File: config.mk
export PLATFORM = ihp-sg13g2
export DESIGN_NAME = rr_onehot_arbiter
export DESIGN_NICKNAME = d
export VERILOG_FILES = /design/src/rtl/rr_onehot_arbiter_pkg.sv /design/src/rtl/rr_onehot_arbiter_onehot_dec.sv /design/src/rtl/rr_onehot_arbiter.sv
export SDC_FILE = /design/constraint.sdc
export NUM_CORES = 1
export LEC_CHECK = 0
export BUFFER_PORTS_ARGS = -buffer_cell sg13g2_buf_2
export CAP_MARGIN = 40
export CORE_ASPECT_RATIO = 1.75
export CORE_MARGIN = 25
export CORE_UTILIZATION = 35
export CTS_BUF_LIST = sg13g2_buf_2 sg13g2_buf_4 sg13g2_buf_8
export CTS_CLUSTER_SIZE = 7
export DETAILED_ROUTE_END_ITERATION = 8
export GPL_ROUTABILITY_DRIVEN = 1
export GPL_TIMING_DRIVEN = 1
export HOLD_SLACK_MARGIN = 0.05
export SLEW_MARGIN = 10
export SYNTH_ARGS = -nofsm -noshare
export SYNTH_HDL_FRONTEND = slang
export SYNTH_SLANG_ARGS = --single-unit
File: constraint.sdc
create_clock -name clk -period 1.7 [get_ports clk]
set_clock_uncertainty 0.15 [all_clocks]
set_input_delay 0.085 -clock clk [delete_from_list [all_inputs] [get_ports clk]]
set_output_delay 0.085 -clock clk [all_outputs]
set_load 0.1 [all_outputs]
File: src/rtl/rr_onehot_arbiter_pkg.sv
// Shared definitions for the round-robin one-hot arbiter: FSM state encoding
// and default sizing constants.
package rr_onehot_arbiter_pkg;

  typedef enum logic {
    ST_IDLE  = 1'b0,
    ST_GRANT = 1'b1
  } arb_state_t;

  localparam int ARB_N        = 8;
  localparam int ARB_IDX_W    = 3;
  localparam int ARB_MAX_HOLD = 15;

endpackage

File: src/rtl/rr_onehot_arbiter_onehot_dec.sv
// Combinational binary-to-one-hot decoder used to form the arbiter grant vector.
module onehot_dec #(
  parameter int IDX_W = 3,
  parameter int N     = 8
) (
  input  logic [IDX_W-1:0] idx,
  output logic [N-1:0]     onehot
);

  genvar gi;
  generate
    for (gi = 0; gi < N; gi++) begin : g_dec
      assign onehot[gi] = (idx == IDX_W'(gi));
    end
  endgenerate

endmodule

File: src/rtl/rr_onehot_arbiter.sv
// Round-robin arbiter with registered one-hot grant and binary index.
// Optional forced release after MAX_HOLD cycles when ARB_TIMEOUT_EN is defined.
module rr_onehot_arbiter
  import rr_onehot_arbiter_pkg::*;
#(
  parameter int N        = ARB_N,
  parameter int IDX_W    = ARB_IDX_W,
  parameter int MAX_HOLD = ARB_MAX_HOLD
) (
  input  logic             clk,
  input  logic             rst_n,
  input  logic [N-1:0]     req,
  input  logic             done,
  output logic [N-1:0]     gnt,
  output logic [IDX_W-1:0] gnt_idx,
  output logic             gnt_valid,
  output logic             timeout
);

  generate
    if ((1 << IDX_W) != N || N < 2 || MAX_HOLD < 2) begin : g_bad_params
      $error("rr_onehot_arbiter: N must equal 2**IDX_W (>= 2) and MAX_HOLD >= 2");
    end
  endgenerate

  arb_state_t       state_reg;
  logic [N-1:0]     gnt_reg;
  logic [IDX_W-1:0] gnt_idx_reg;
  logic             gnt_valid_reg;
  logic [IDX_W-1:0] ptr_reg;

  logic             sel_found;
  logic [IDX_W-1:0] sel_idx;
  logic [N-1:0]     sel_onehot;
  logic             owner_rel;
  logic             rel_now;

  // First requester at or after ptr; index arithmetic wraps because N = 2**IDX_W.
  always_comb begin
    logic [IDX_W-1:0] cand;
    sel_found = 1'b0;
    sel_idx   = '0;
    cand      = '0;
    for (int i = 0; i < N; i++) begin
      cand = ptr_reg + IDX_W'(i);
      if (!sel_found && req[cand]) begin
        sel_found = 1'b1;
        sel_idx   = cand;
      end
    end
  end

  onehot_dec #(
    .IDX_W (IDX_W),
    .N     (N)
  ) u_dec (
    .idx    (sel_idx),
    .onehot (sel_onehot)
  );

  assign owner_rel = done | ~req[gnt_idx_reg];

`ifdef ARB_TIMEOUT_EN
  localparam int HOLD_W = $clog2(MAX_HOLD + 1);

  logic [HOLD_W-1:0] hold_cnt_reg;
  logic              timeout_reg;
  logic              force_rel;

  assign force_rel = (hold_cnt_reg == HOLD_W'(MAX_HOLD - 1));
  assign rel_now   = owner_rel | force_rel;
  assign timeout   = timeout_reg;
`else
  assign rel_now   = owner_rel;
  assign timeout   = 1'b0;
`endif

  always_ff @(posedge clk) begin
    if (!rst_n) begin
      state_reg     <= ST_IDLE;
      gnt_reg       <= '0;
      gnt_idx_reg   <= '0;
      gnt_valid_reg <= 1'b0;
      ptr_reg       <= '0;
`ifdef ARB_TIMEOUT_EN
      hold_cnt_reg  <= '0;
      timeout_reg   <= 1'b0;
`endif
    end else begin
`ifdef ARB_TIMEOUT_EN
      timeout_reg <= 1'b0;
`endif
      case (state_reg)
        ST_IDLE: begin
          if (sel_found) begin
            state_reg     <= ST_GRANT;
            gnt_reg       <= sel_onehot;
            gnt_idx_reg   <= sel_idx;
            gnt_valid_reg <= 1'b1;
`ifdef ARB_TIMEOUT_EN
            hold_cnt_reg  <= '0;
`endif
          end
        end
        ST_GRANT: begin
          if (rel_now) begin
            state_reg     <= ST_IDLE;
            gnt_reg       <= '0;
            gnt_idx_reg   <= '0;
            gnt_valid_reg <= 1'b0;
            ptr_reg       <= gnt_idx_reg + 1'b1;
`ifdef ARB_TIMEOUT_EN
            // Only flag a timeout when the owner was not releasing anyway.
            timeout_reg   <= ~owner_rel;
`endif
          end
`ifdef ARB_TIMEOUT_EN
          else begin
            hold_cnt_reg <= hold_cnt_reg + 1'b1;
          end
`endif
        end
      endcase
    end
  end

  assign gnt       = gnt_reg;
  assign gnt_idx   = gnt_idx_reg;
  assign gnt_valid = gnt_valid_reg;

endmodule

==> results.yml, run 1 <==
timing:
  period_minus_slack_ns: 1.99
  post-route-period-util: 1.17
  fmax_mhz: 504
  maxSlewViolCount: 0
  timing.hold.ws_ns: 0.128
  hold_violations: 0
  drv_fanout: 0
  finalSetupViolCount: 13
  worst_slew_pin_slew_ns: 0.262
  setup_slack_ns: -0.286
  rsz0062_at_grt: "yes"
  relSlewSlack: 0.895
  fin_setup_tns_ns: -3.07
yosys:
  ys.flop_type: "dfrbpq_1"
  syn-cell-area_sq_mm: 0.00320
  synth_seq_area_share: 0.245
  synth_seq_cells: 16
  syn_inst: 215
  yosys_warnings: 1
  synth.distinct_cells: 35
  syn_area_per_cell_sq_um: 14.9
finish:
  fin_util: 0.476
  fillers: 553
  layout.nets: 343
  final-instance-count-excl-fill: 332
  largest_register_ff_count: 8
  layout-area-overhead-vs-synth_pct: 32.7
  finalInstanceArea_sq_mm: 0.00425
  diodes: 0
  layout-drive-gt1-share: 0.226
power:
  vdd.ir_drop.worst_v: 0.00621
  seq_power_share: 0.366
  power.density_mw_per_mm2: 387
  p_comb_frac: 0.495
  p_int_mw: 1.08
  p_leak_nw: 313
  power.total_mw: 1.65
  p_sw_frac: 0.342
  p_clk_frac: 0.139
  p_sw_mw: 0.564
clock_tree:
  clock_sink_count: 16
  cts_root_buffer: "buf_4"
  clockBufferDepth: 2
  h-tree-depth: 2
  tritoncts: "built"
  clock_latency_ns: 0.19
  numCtsBuffers: 5
  clkTransAtPathRegs_ns: 0.04
floorplan:
  num_rows: 33
  die_area_sq_mm: 0.0216
  io-pin-count: 24
  start_util: 0.359
  die-height_um: 177
  die_w_um: 122
  fp.coreArea_sq_mm: 0.00892
  n_tap_cell: 0
drt:
  vias: 1957
  drt-pass1-iter-count: 4
  drc: 0
  first_iter_violations: 164
  drt.antenna.violating_nets: 0
  viasPerCell: 5.89
  wl_per_cell_um: 23.5
  wirelength_um: 7800
outcome:
  status: "finished with violations"
  violations: "setup timing"
grt:
  grt_pass1_vias: 1903
  grt_antenna_before_repair: 0
  overflow: 0
  grt_start_max_net_pins: 9
  grt_usage: 0.0518
  grt_pass1_wl_um: 12300
placed_design:
  dp_cells: 305
  hpwl_um: 6260
  pre_cts_slack_ns: -0.288
  gp_congestion: 0.462
  io_buffers: 22
  placed_cell_area_sq_mm: 0.00385
worst_setup_path:
  cp_common_cell: "buf_2"
  cp-end-kind: "register"
  r2r_slack_ns: -0.29
  path_class: "register to register"
  slowest_stage: "mux4_1"
  cp_data_required_time_ns: 1.62
  path_max_fanout: 7
  slowest_delay_ns: 0.25
  crit_path_cell_trace: "buf_2, buf_8, mux4_1, buf_2, nor4_2, nor3_2, a221oi_1, or4_1, o21ai_1, buf_4, buf_2, nor2b_1, a21o_1"
  arrival_ns: 1.91
  startpoint_type: "register"
worst_hold_path:
  hold_class: "primary input to register"
job:
  max-cap-violations: 0
[path summary, 6_finish.rpt]
check | start | to | cells after the start
worst min-delay path | done | gnt_valid | 5
worst max register to register | ptr_reg[1] | gnt[5] | 13
worst min register to register | gnt[7] | gnt[7] | 2
worst max-delay path | ptr_reg[1] | gnt[5] | 13
[power groups by stage]
stage                     sequential (mW)  combinational, mW  clock [mW]
after floorplan                     0.693              0.459           0
after global placement              0.607              0.736           0
after detailed placement            0.609              0.740           0
after CTS                           0.605              0.771       0.233
after global routing                0.608              0.877       0.253
final                               0.603              0.814       0.229
[worst max-delay path, delay by kind of cell, from the launching register on]
kind,cells,cell delay (ns)
AOI/OAI and AO/OA,3,0.38
buffers and inverters,5,0.46
DFF,1,0.23
muxes,1,0.25
and+or+nand+nor,4,0.39
[layout make-up]
type	count	area, sq um	area share
Clock buffer	7	90.7	0.0213
Inverter	9	49.0	0.0115
Multi-Input combinational cell	167	2140	0.504
Sequential cell	16	789	0.186
Tie cell	17	123	0.0290
Timing Repair Buffer	116	1060	0.249
[Yosys cell counts (all sizes together), types with 2 or more instances]
cell type  count  area [sq um]
a22oi          4          43.4
a221oi         6          87.1
and2          13           118
nor2          17           127
nand2b         9          81.6
o21ai         15           136
nand3b         2          25.4
or3            3          38.1
nand3          4          36.3
or2            4          36.3
buf           21           269
or4            2          29.0
dfrbpq        16           784
nor4           4          65.3
xnor2          2          29.0
mux2          10           181
nor3          11           122
a21oi         10          90.7
inv            9          49.0
mux4          13           495
nor2b          6          54.4
nand2         22           160
a21o           8           103
[what timing repair did]
action,in CTS,in global routing
setup buffers,5,13
endpoints found under the setup margin,12,13
gates cloned,0,0
hold endpoints to repair,3,0
pin swaps,5,13
hold buffers,4,0
resized for setup,15,8
[cells in the final DEF (no fill, tap or decap), types with 2 or more instances in the layout]
cell type and instances:
a21o_1 7, a21oi_1 8, a21oi_2 2, a221oi_1 6, a22oi_1 4, and2_1 12
buf_1 63, buf_2 43, buf_4 8, buf_8 5, dfrbpq_1 13, dfrbpq_2 3
dlygate4sd3_1 4, inv_1 9, mux2_1 10, mux4_1 13, nand2_1 21, nand2b_1 8
nand3_1 4, nand3b_1 2, nor2_1 15, nor2_2 2, nor2b_1 6, nor3_1 7
nor3_2 4, nor4_2 4, o21ai_1 15, or2_1 4, or3_1 3, or4_1 2
tiehi 16, xnor2_1 2
[per-layer routing]
layer | GRT usage | vias up | wire, um
Metal1 | - | 1004 | -
Metal2 | 0.157 | 901 | 4760
Metal5 | 0 | - | 0
Metal4 | 0.00236 | 0 | 488
Metal3 | 0.0588 | 52 | 2550
[cells by family after synthesis]
logic type	after synthesis	share of synthesized area
AOI/OAI and AO/OA	43	0.144
xor gates and xnor gates	3	0.0136
buffers and inverters	30	0.0992
DFF	16	0.245
muxes	23	0.211
other	2	0.00453
and+or+nand+nor	98	0.283
(Power assumes the default switching activity.)
==> inputs of run 2 (changes only) <==
--- a/config.mk
+++ b/config.mk
@@ -5,6 +5,7 @@
 export SDC_FILE = /design/constraint.sdc
 export NUM_CORES = 1
 export LEC_CHECK = 0
+export ABC_AREA = 1
 export BUFFER_PORTS_ARGS = -buffer_cell sg13g2_buf_2
 export CAP_MARGIN = 40
 export CORE_ASPECT_RATIO = 1.75
==> results.yml, run 2 <==
power:
  p_comb_frac: 0.673
  p_leak_nw: 245
  p_sw_frac: 0.475
  power.density_mw_per_mm2: 800
  vdd.ir_drop.worst_v: 0.00896
  p_sw_mw: 1.43
  seq_power_share: 0.248
  p_int_mw: 1.58
  p_clk_frac: 0.080
worst_setup_path:
  arrival_ns: 1.76
  startpoint_type: "register"
  critPathLaunch: "ptr_reg[0]"
  cp-end-kind: "register"
  path_class: "register to register"
  path_max_fanout: 7
  reg2reg_from: "ptr_reg[0]"
  cp_data_required_time_ns: 1.61
clock_tree:
  numCtsBuffers: 5
  tritoncts: "built"
  clkTransAtPathRegs_ns: 0.04
  clockBufferDepth: 2
  clock_latency_ns: 0.19
  clock_sink_count: 16
  cts_root_buffer: "buf_4"
  h-tree-depth: 2
timing:
  fmax_mhz: 542
  period_minus_slack_ns: 1.85
  worst_slew_pin_slew_ns: 0.235
  setup_slack_ns: -0.146
  timing.hold.ws_ns: 0.155
  maxSlewViolCount: 0
  post-route-period-util: 1.09
  rsz0062_at_grt: "yes"
  relSlewSlack: 0.906
  finalSetupViolCount: 12
  drv_fanout: 0
  hold_violations: 0
drt:
  drt-pass1-iter-count: 4
  viasPerCell: 5.10
  drc: 0
  wirelength_um: 6530
  drt.antenna.violating_nets: 0
  vias: 1764
  wl_per_cell_um: 18.9
  first_iter_violations: 137
outcome:
  violations: "setup timing"
  status: "finished with violations"
job:
  max-cap-violations: 0
placed_design:
  hpwl_um: 5360
  placed_cell_area_sq_mm: 0.00341
  pre_cts_slack_ns: -0.175
  io_buffers: 22
  gp_congestion: 0.477
grt:
  grt_pass1_wl_um: 10200
  grt_antenna_before_repair: 0
  grt_usage: 0.0470
  overflow: 0
  grt_pass1_vias: 1711
  grt_start_max_net_pins: 9
floorplan:
  io-pin-count: 24
  num_rows: 30
  start_util: 0.361
  die_area_sq_mm: 0.0193
  fp.coreArea_sq_mm: 0.00746
  die_w_um: 116
  die-height_um: 166
  n_tap_cell: 0
yosys:
  synth_most_common_cell: "nand2_1"
  synth_area_leader_cell: "dfrbpq_1"
  yosys_warnings: 1
  synth_mux_area_frac: 0
  synth.distinct_cells: 26
  synth-compound-area-share: 0.139
  synth_seq_area_share: 0.291
  synthXorXnorAreaFrac: 0.0377
  syn_area_per_cell_sq_um: 11.8
  synth_comb_area_leader: "simple AND/OR/NAND/NOR gates"
  syn_inst: 228
  synth_area_leaders: "dfrbpq_1 29%, nand2_1 14%, nand3_1 12%"
  ys.flop_type: "dfrbpq_1"
  synth_common_cells: "53 x nand2_1, 36 x nand3_1, 22 x inv_1"
  yosysTopAreaCellShare: 0.291
  yosys.area_share.simple: 0.439
  syn-cell-area_sq_mm: 0.00269
  synth_seq_cells: 16
finish:
  final_cell_mix: "65 x buf_1, 37 x nand2_1, 36 x nand3_1"
  fin_util: 0.503
  diodes: 0
  layout-area-overhead-vs-synth_pct: 39.4
  layout-drive-gt1-share: 0.298
  final_common_cell: "buf_1"
  finalInstanceArea_sq_mm: 0.00375
  largest_register_ff_count: 8
  layout.nets: 356
worst_hold_path:
  hold_class: "register to register"
  holdCritStartpoint: "gnt[0]"
-- run 2: cell count changes in the layout (fill, tap and decap cells not counted), moves of 10 or more --
cell,previous run,this run
inv_1,9,21
a21oi_2,2,12
mux4_1,13,0
mux2_1,10,0
buf_2,43,33
nand2_1,21,37
nand3_1,4,36
nand2_2,1,29
and2_1,12,0
-- run 2: path summary, 6_finish.rpt --
kind	to	slack, ns	cells after the start
hold / removal	gnt[0]	0.16	2
setup / recovery	gnt[1]	-0.15	16
hold reg to reg	gnt[0]	0.16	2
setup reg to reg	gnt[1]	-0.15	16
-- run 2: cell families after synthesis --
group / Yosys count
buffers and inverters: 31
xor gates and xnor gates: 7
other: 2
AOI/OAI and AO/OA: 35
DFF: 16
and+or+nand+nor: 137
-- run 2: area by class of cell --
type,count,area [sq um]
flip-flops and latches,16,787
inverters,25,147
tie cells,17,123
clock buffers,8,99.8
multi-input cells,179,1750
repair buffers,101,851
fillers,486,3700
-- run 2: layer usage --
layer   part of all wire  global-route usage  vias up  routed length [um]
Metal2              0.63               0.140      761                4140
Metal4             0.028                   0        0                 184
Metal3              0.34              0.0580       37                2210
Metal1                 -                   -      966                   -
Metal5                 0                   0        -                   0
-- run 2: worst max-delay path: stages, from the launching register on --
cell      delay (ns)
dfrbpq_2        0.24
nand2_2         0.06
inv_1           0.04
nor2_2          0.12
buf_1           0.11
nand2_2         0.06
nand2_2         0.04
nor2_2          0.04
nor2_2          0.06
nand3_1         0.12
nor3_2          0.10
nand3_1         0.15
nand2_2         0.06
nor2b_1         0.04
nor2b_2         0.11
nand3_1         0.13
a21oi_2         0.07
-- run 2: power by group through the flow --
stage / Sequential, mW / Combinational, mW / Clock, mW
final: 0.744 / 2.02 / 0.239
after floorplan: 1.00 / 0.973 / 0
after CTS: 0.740 / 1.91 / 0.242
after global placement: 0.744 / 1.79 / 0
after detailed placement: 0.746 / 1.81 / 0
after global routing: 0.757 / 2.22 / 0.263
-- run 2: repair_timing --
action | in CTS | in global routing
gates resized for setup | 11 | 20
hold buffers | 1 | 0
hold endpoints to repair | 4 | 0
setup endpoints to repair | 12 | 12
pin swaps | 13 | 8
setup buffers | 9 | 4
-- run 2: through the flow --
| stage | setup TNS [ns] | std cells | power (mW) |
|---|---|---|---|
| global placement | -1.21 | 324 | 2.53 |
| detailed placement | -1.66 | 324 | 2.56 |
| global route | -3.31 | 346 | 3.24 |
| floorplan | -0.120 | 243 | 1.98 |
| finish | -1.42 | 346 | 3.00 |
| CTS | -1.22 | 342 | 2.89 |
==> inputs of run 3 (changes only) <==
--- a/config.mk
+++ b/config.mk
@@ -6,7 +6,7 @@
 export NUM_CORES = 1
 export LEC_CHECK = 0
 export ABC_AREA = 1
-export BUFFER_PORTS_ARGS = -buffer_cell sg13g2_buf_2
+export BUFFER_PORTS_ARGS = -buffer_cell sg13g2_buf_1
 export CAP_MARGIN = 40
 export CORE_ASPECT_RATIO = 1.75
 export CORE_MARGIN = 25
==> results.yml, run 3 (synthesis results as in run 2) <==
worst_hold_path:
  hold_class: "register to register"
finish:
  layout.nets: 366
  final_common_cell: "buf_1"
  diodes: 0
  layout-drive-gt1-share: 0.248
  fillers: 460
  final_cell_mix: "97 x buf_1, 36 x nand3_1, 33 x nand2_2, 33 x nand2_1, 21 x inv_1"
  fin_util: 0.515
  layout-area-overhead-vs-synth_pct: 42.5
  largest_register_ff_count: 8
worst_setup_path:
  path_class: "register to register"
  arrival_ns: 1.86
  startpoint_type: "register"
  cp_data_required_time_ns: 1.61
  path_max_fanout: 7
  cp-end-kind: "register"
  cp_common_cell: "buf_1"
  slowest_stage: "dfrbpq_2"
  slowest_delay_ns: 0.26
  crit_path_cell_trace: "buf_1, nand2_1, nand3_1, nand3_1, buf_1, buf_1, buf_1, buf_1, buf_1, buf_1, a22oi_1, nand2_2, buf_1, nor2_1, nand3_1, a21oi_1"
clock_tree:
  h-tree-depth: 2
  clock_latency_ns: 0.18
  numCtsBuffers: 5
  clockBufferDepth: 2
  clkTransAtPathRegs_ns: 0.04
  clock_sink_count: 16
  tritoncts: "built"
  cts_root_buffer: "buf_4"
floorplan:
  die_w_um: 116
  num_rows: 30
  die_area_sq_mm: 0.0193
  fp.coreArea_sq_mm: 0.00746
  io-pin-count: 24
  start_util: 0.361
  n_tap_cell: 0
  die-height_um: 166
timing:
  period_minus_slack_ns: 1.95
  fmax_mhz: 513
  worst_slew_pin_slew_ns: 0.427
  drv_fanout: 0
  hold_violations: 0
  post-route-period-util: 1.15
  finalSetupViolCount: 13
  relSlewSlack: 0.830
  maxSlewViolCount: 0
  setup_slack_ns: -0.250
  rsz0062_at_grt: "yes"
drt:
  viasPerCell: 5.29
  wirelength_um: 6980
  drc: 0
  vias: 1879
  drt.antenna.violating_nets: 0
  first_iter_violations: 176
  wl_per_cell_um: 19.7
  drt-pass1-iter-count: 4
placed_design:
  hpwl_um: 5400
  io_buffers: 22
  gp_congestion: 0.476
grt:
  grt_antenna_before_repair: 0
  grt_pass1_vias: 1777
  grt_usage: 0.0521
  grt_start_max_net_pins: 9
  overflow: 0
  grt_pass1_wl_um: 11400
power:
  vdd.ir_drop.worst_v: 0.0103
  power.total_mw: 3.03
  power.density_mw_per_mm2: 791
  p_leak_nw: 243
outcome:
  status: "finished with violations"
  violations: "setup timing"
job:
  max-cap-violations: 0
==> run 3: layout make-up <==
class | count | area, sq um | share of cell area
multi-input combinational | 179 | 1770 | 0.461
timing repair buffer | 111 | 916 | 0.239
sequential | 16 | 789 | 0.206
inverter | 25 | 147 | 0.0383
tie | 17 | 123 | 0.0322
clock buffer | 7 | 90.7 | 0.0236
==> run 3: repair_timing <==
item,CTS,global route
setup buffers,24,8
setup endpoints to repair,12,13
resized for setup,31,15
endpoints found under the hold margin,4,0
pin swaps,22,20
hold buffers,1,0
==> run 3: path summary, 6_finish.rpt <==
| check | slack [ns] | cells past startpoint | start | end |
|---|---|---|---|---|
| worst max register to register | -0.25 | 16 | ptr_reg[0] | gnt[0] |
| worst max-delay path | -0.25 | 16 | ptr_reg[0] | gnt[0] |
| worst min-delay path | 0.15 | 2 | gnt[6] | gnt[6] |
| worst min register to register | 0.15 | 2 | gnt[6] | gnt[6] |
==> run 3: layer usage <==
metal,wire (um),vias up,GRT usage
Metal5,0,-,0
Metal1,-,989,-
Metal3,2200,71,0.0543
Metal4,437,0,0.000710
Metal2,4340,819,0.167
==> run 3: power breakdown <==
part | internal (mW) | total (mW) | switching [mW]
logic | 0.780 | 2.05 | 1.27
clock network | 0.130 | 0.225 | 0.0949
registers | 0.667 | 0.760 | 0.0923
==> run 3: per-stage QoR <==
step,cell area (sq um),hold WS (ns),setup TNS (ns),std cells,setup WS [ns]
floorplan,2810,0.0221,-0.120,243,-0.0191
CTS,3760,0.156,-1.76,352,-0.169
global route,3840,0.171,-4.61,355,-0.388
global placement,3340,0.142,-1.84,320,-0.195
finish,3840,0.152,-2.58,355,-0.250
detailed placement,3340,0.144,-2.31,320,-0.231
==> run 3: worst max-delay path: cells and delay by family (launching register included) <==
family	cells	cell delay, ns
buf+inv	8	0.62
flops	1	0.26
simple gates	6	0.58
compound gates	2	0.22
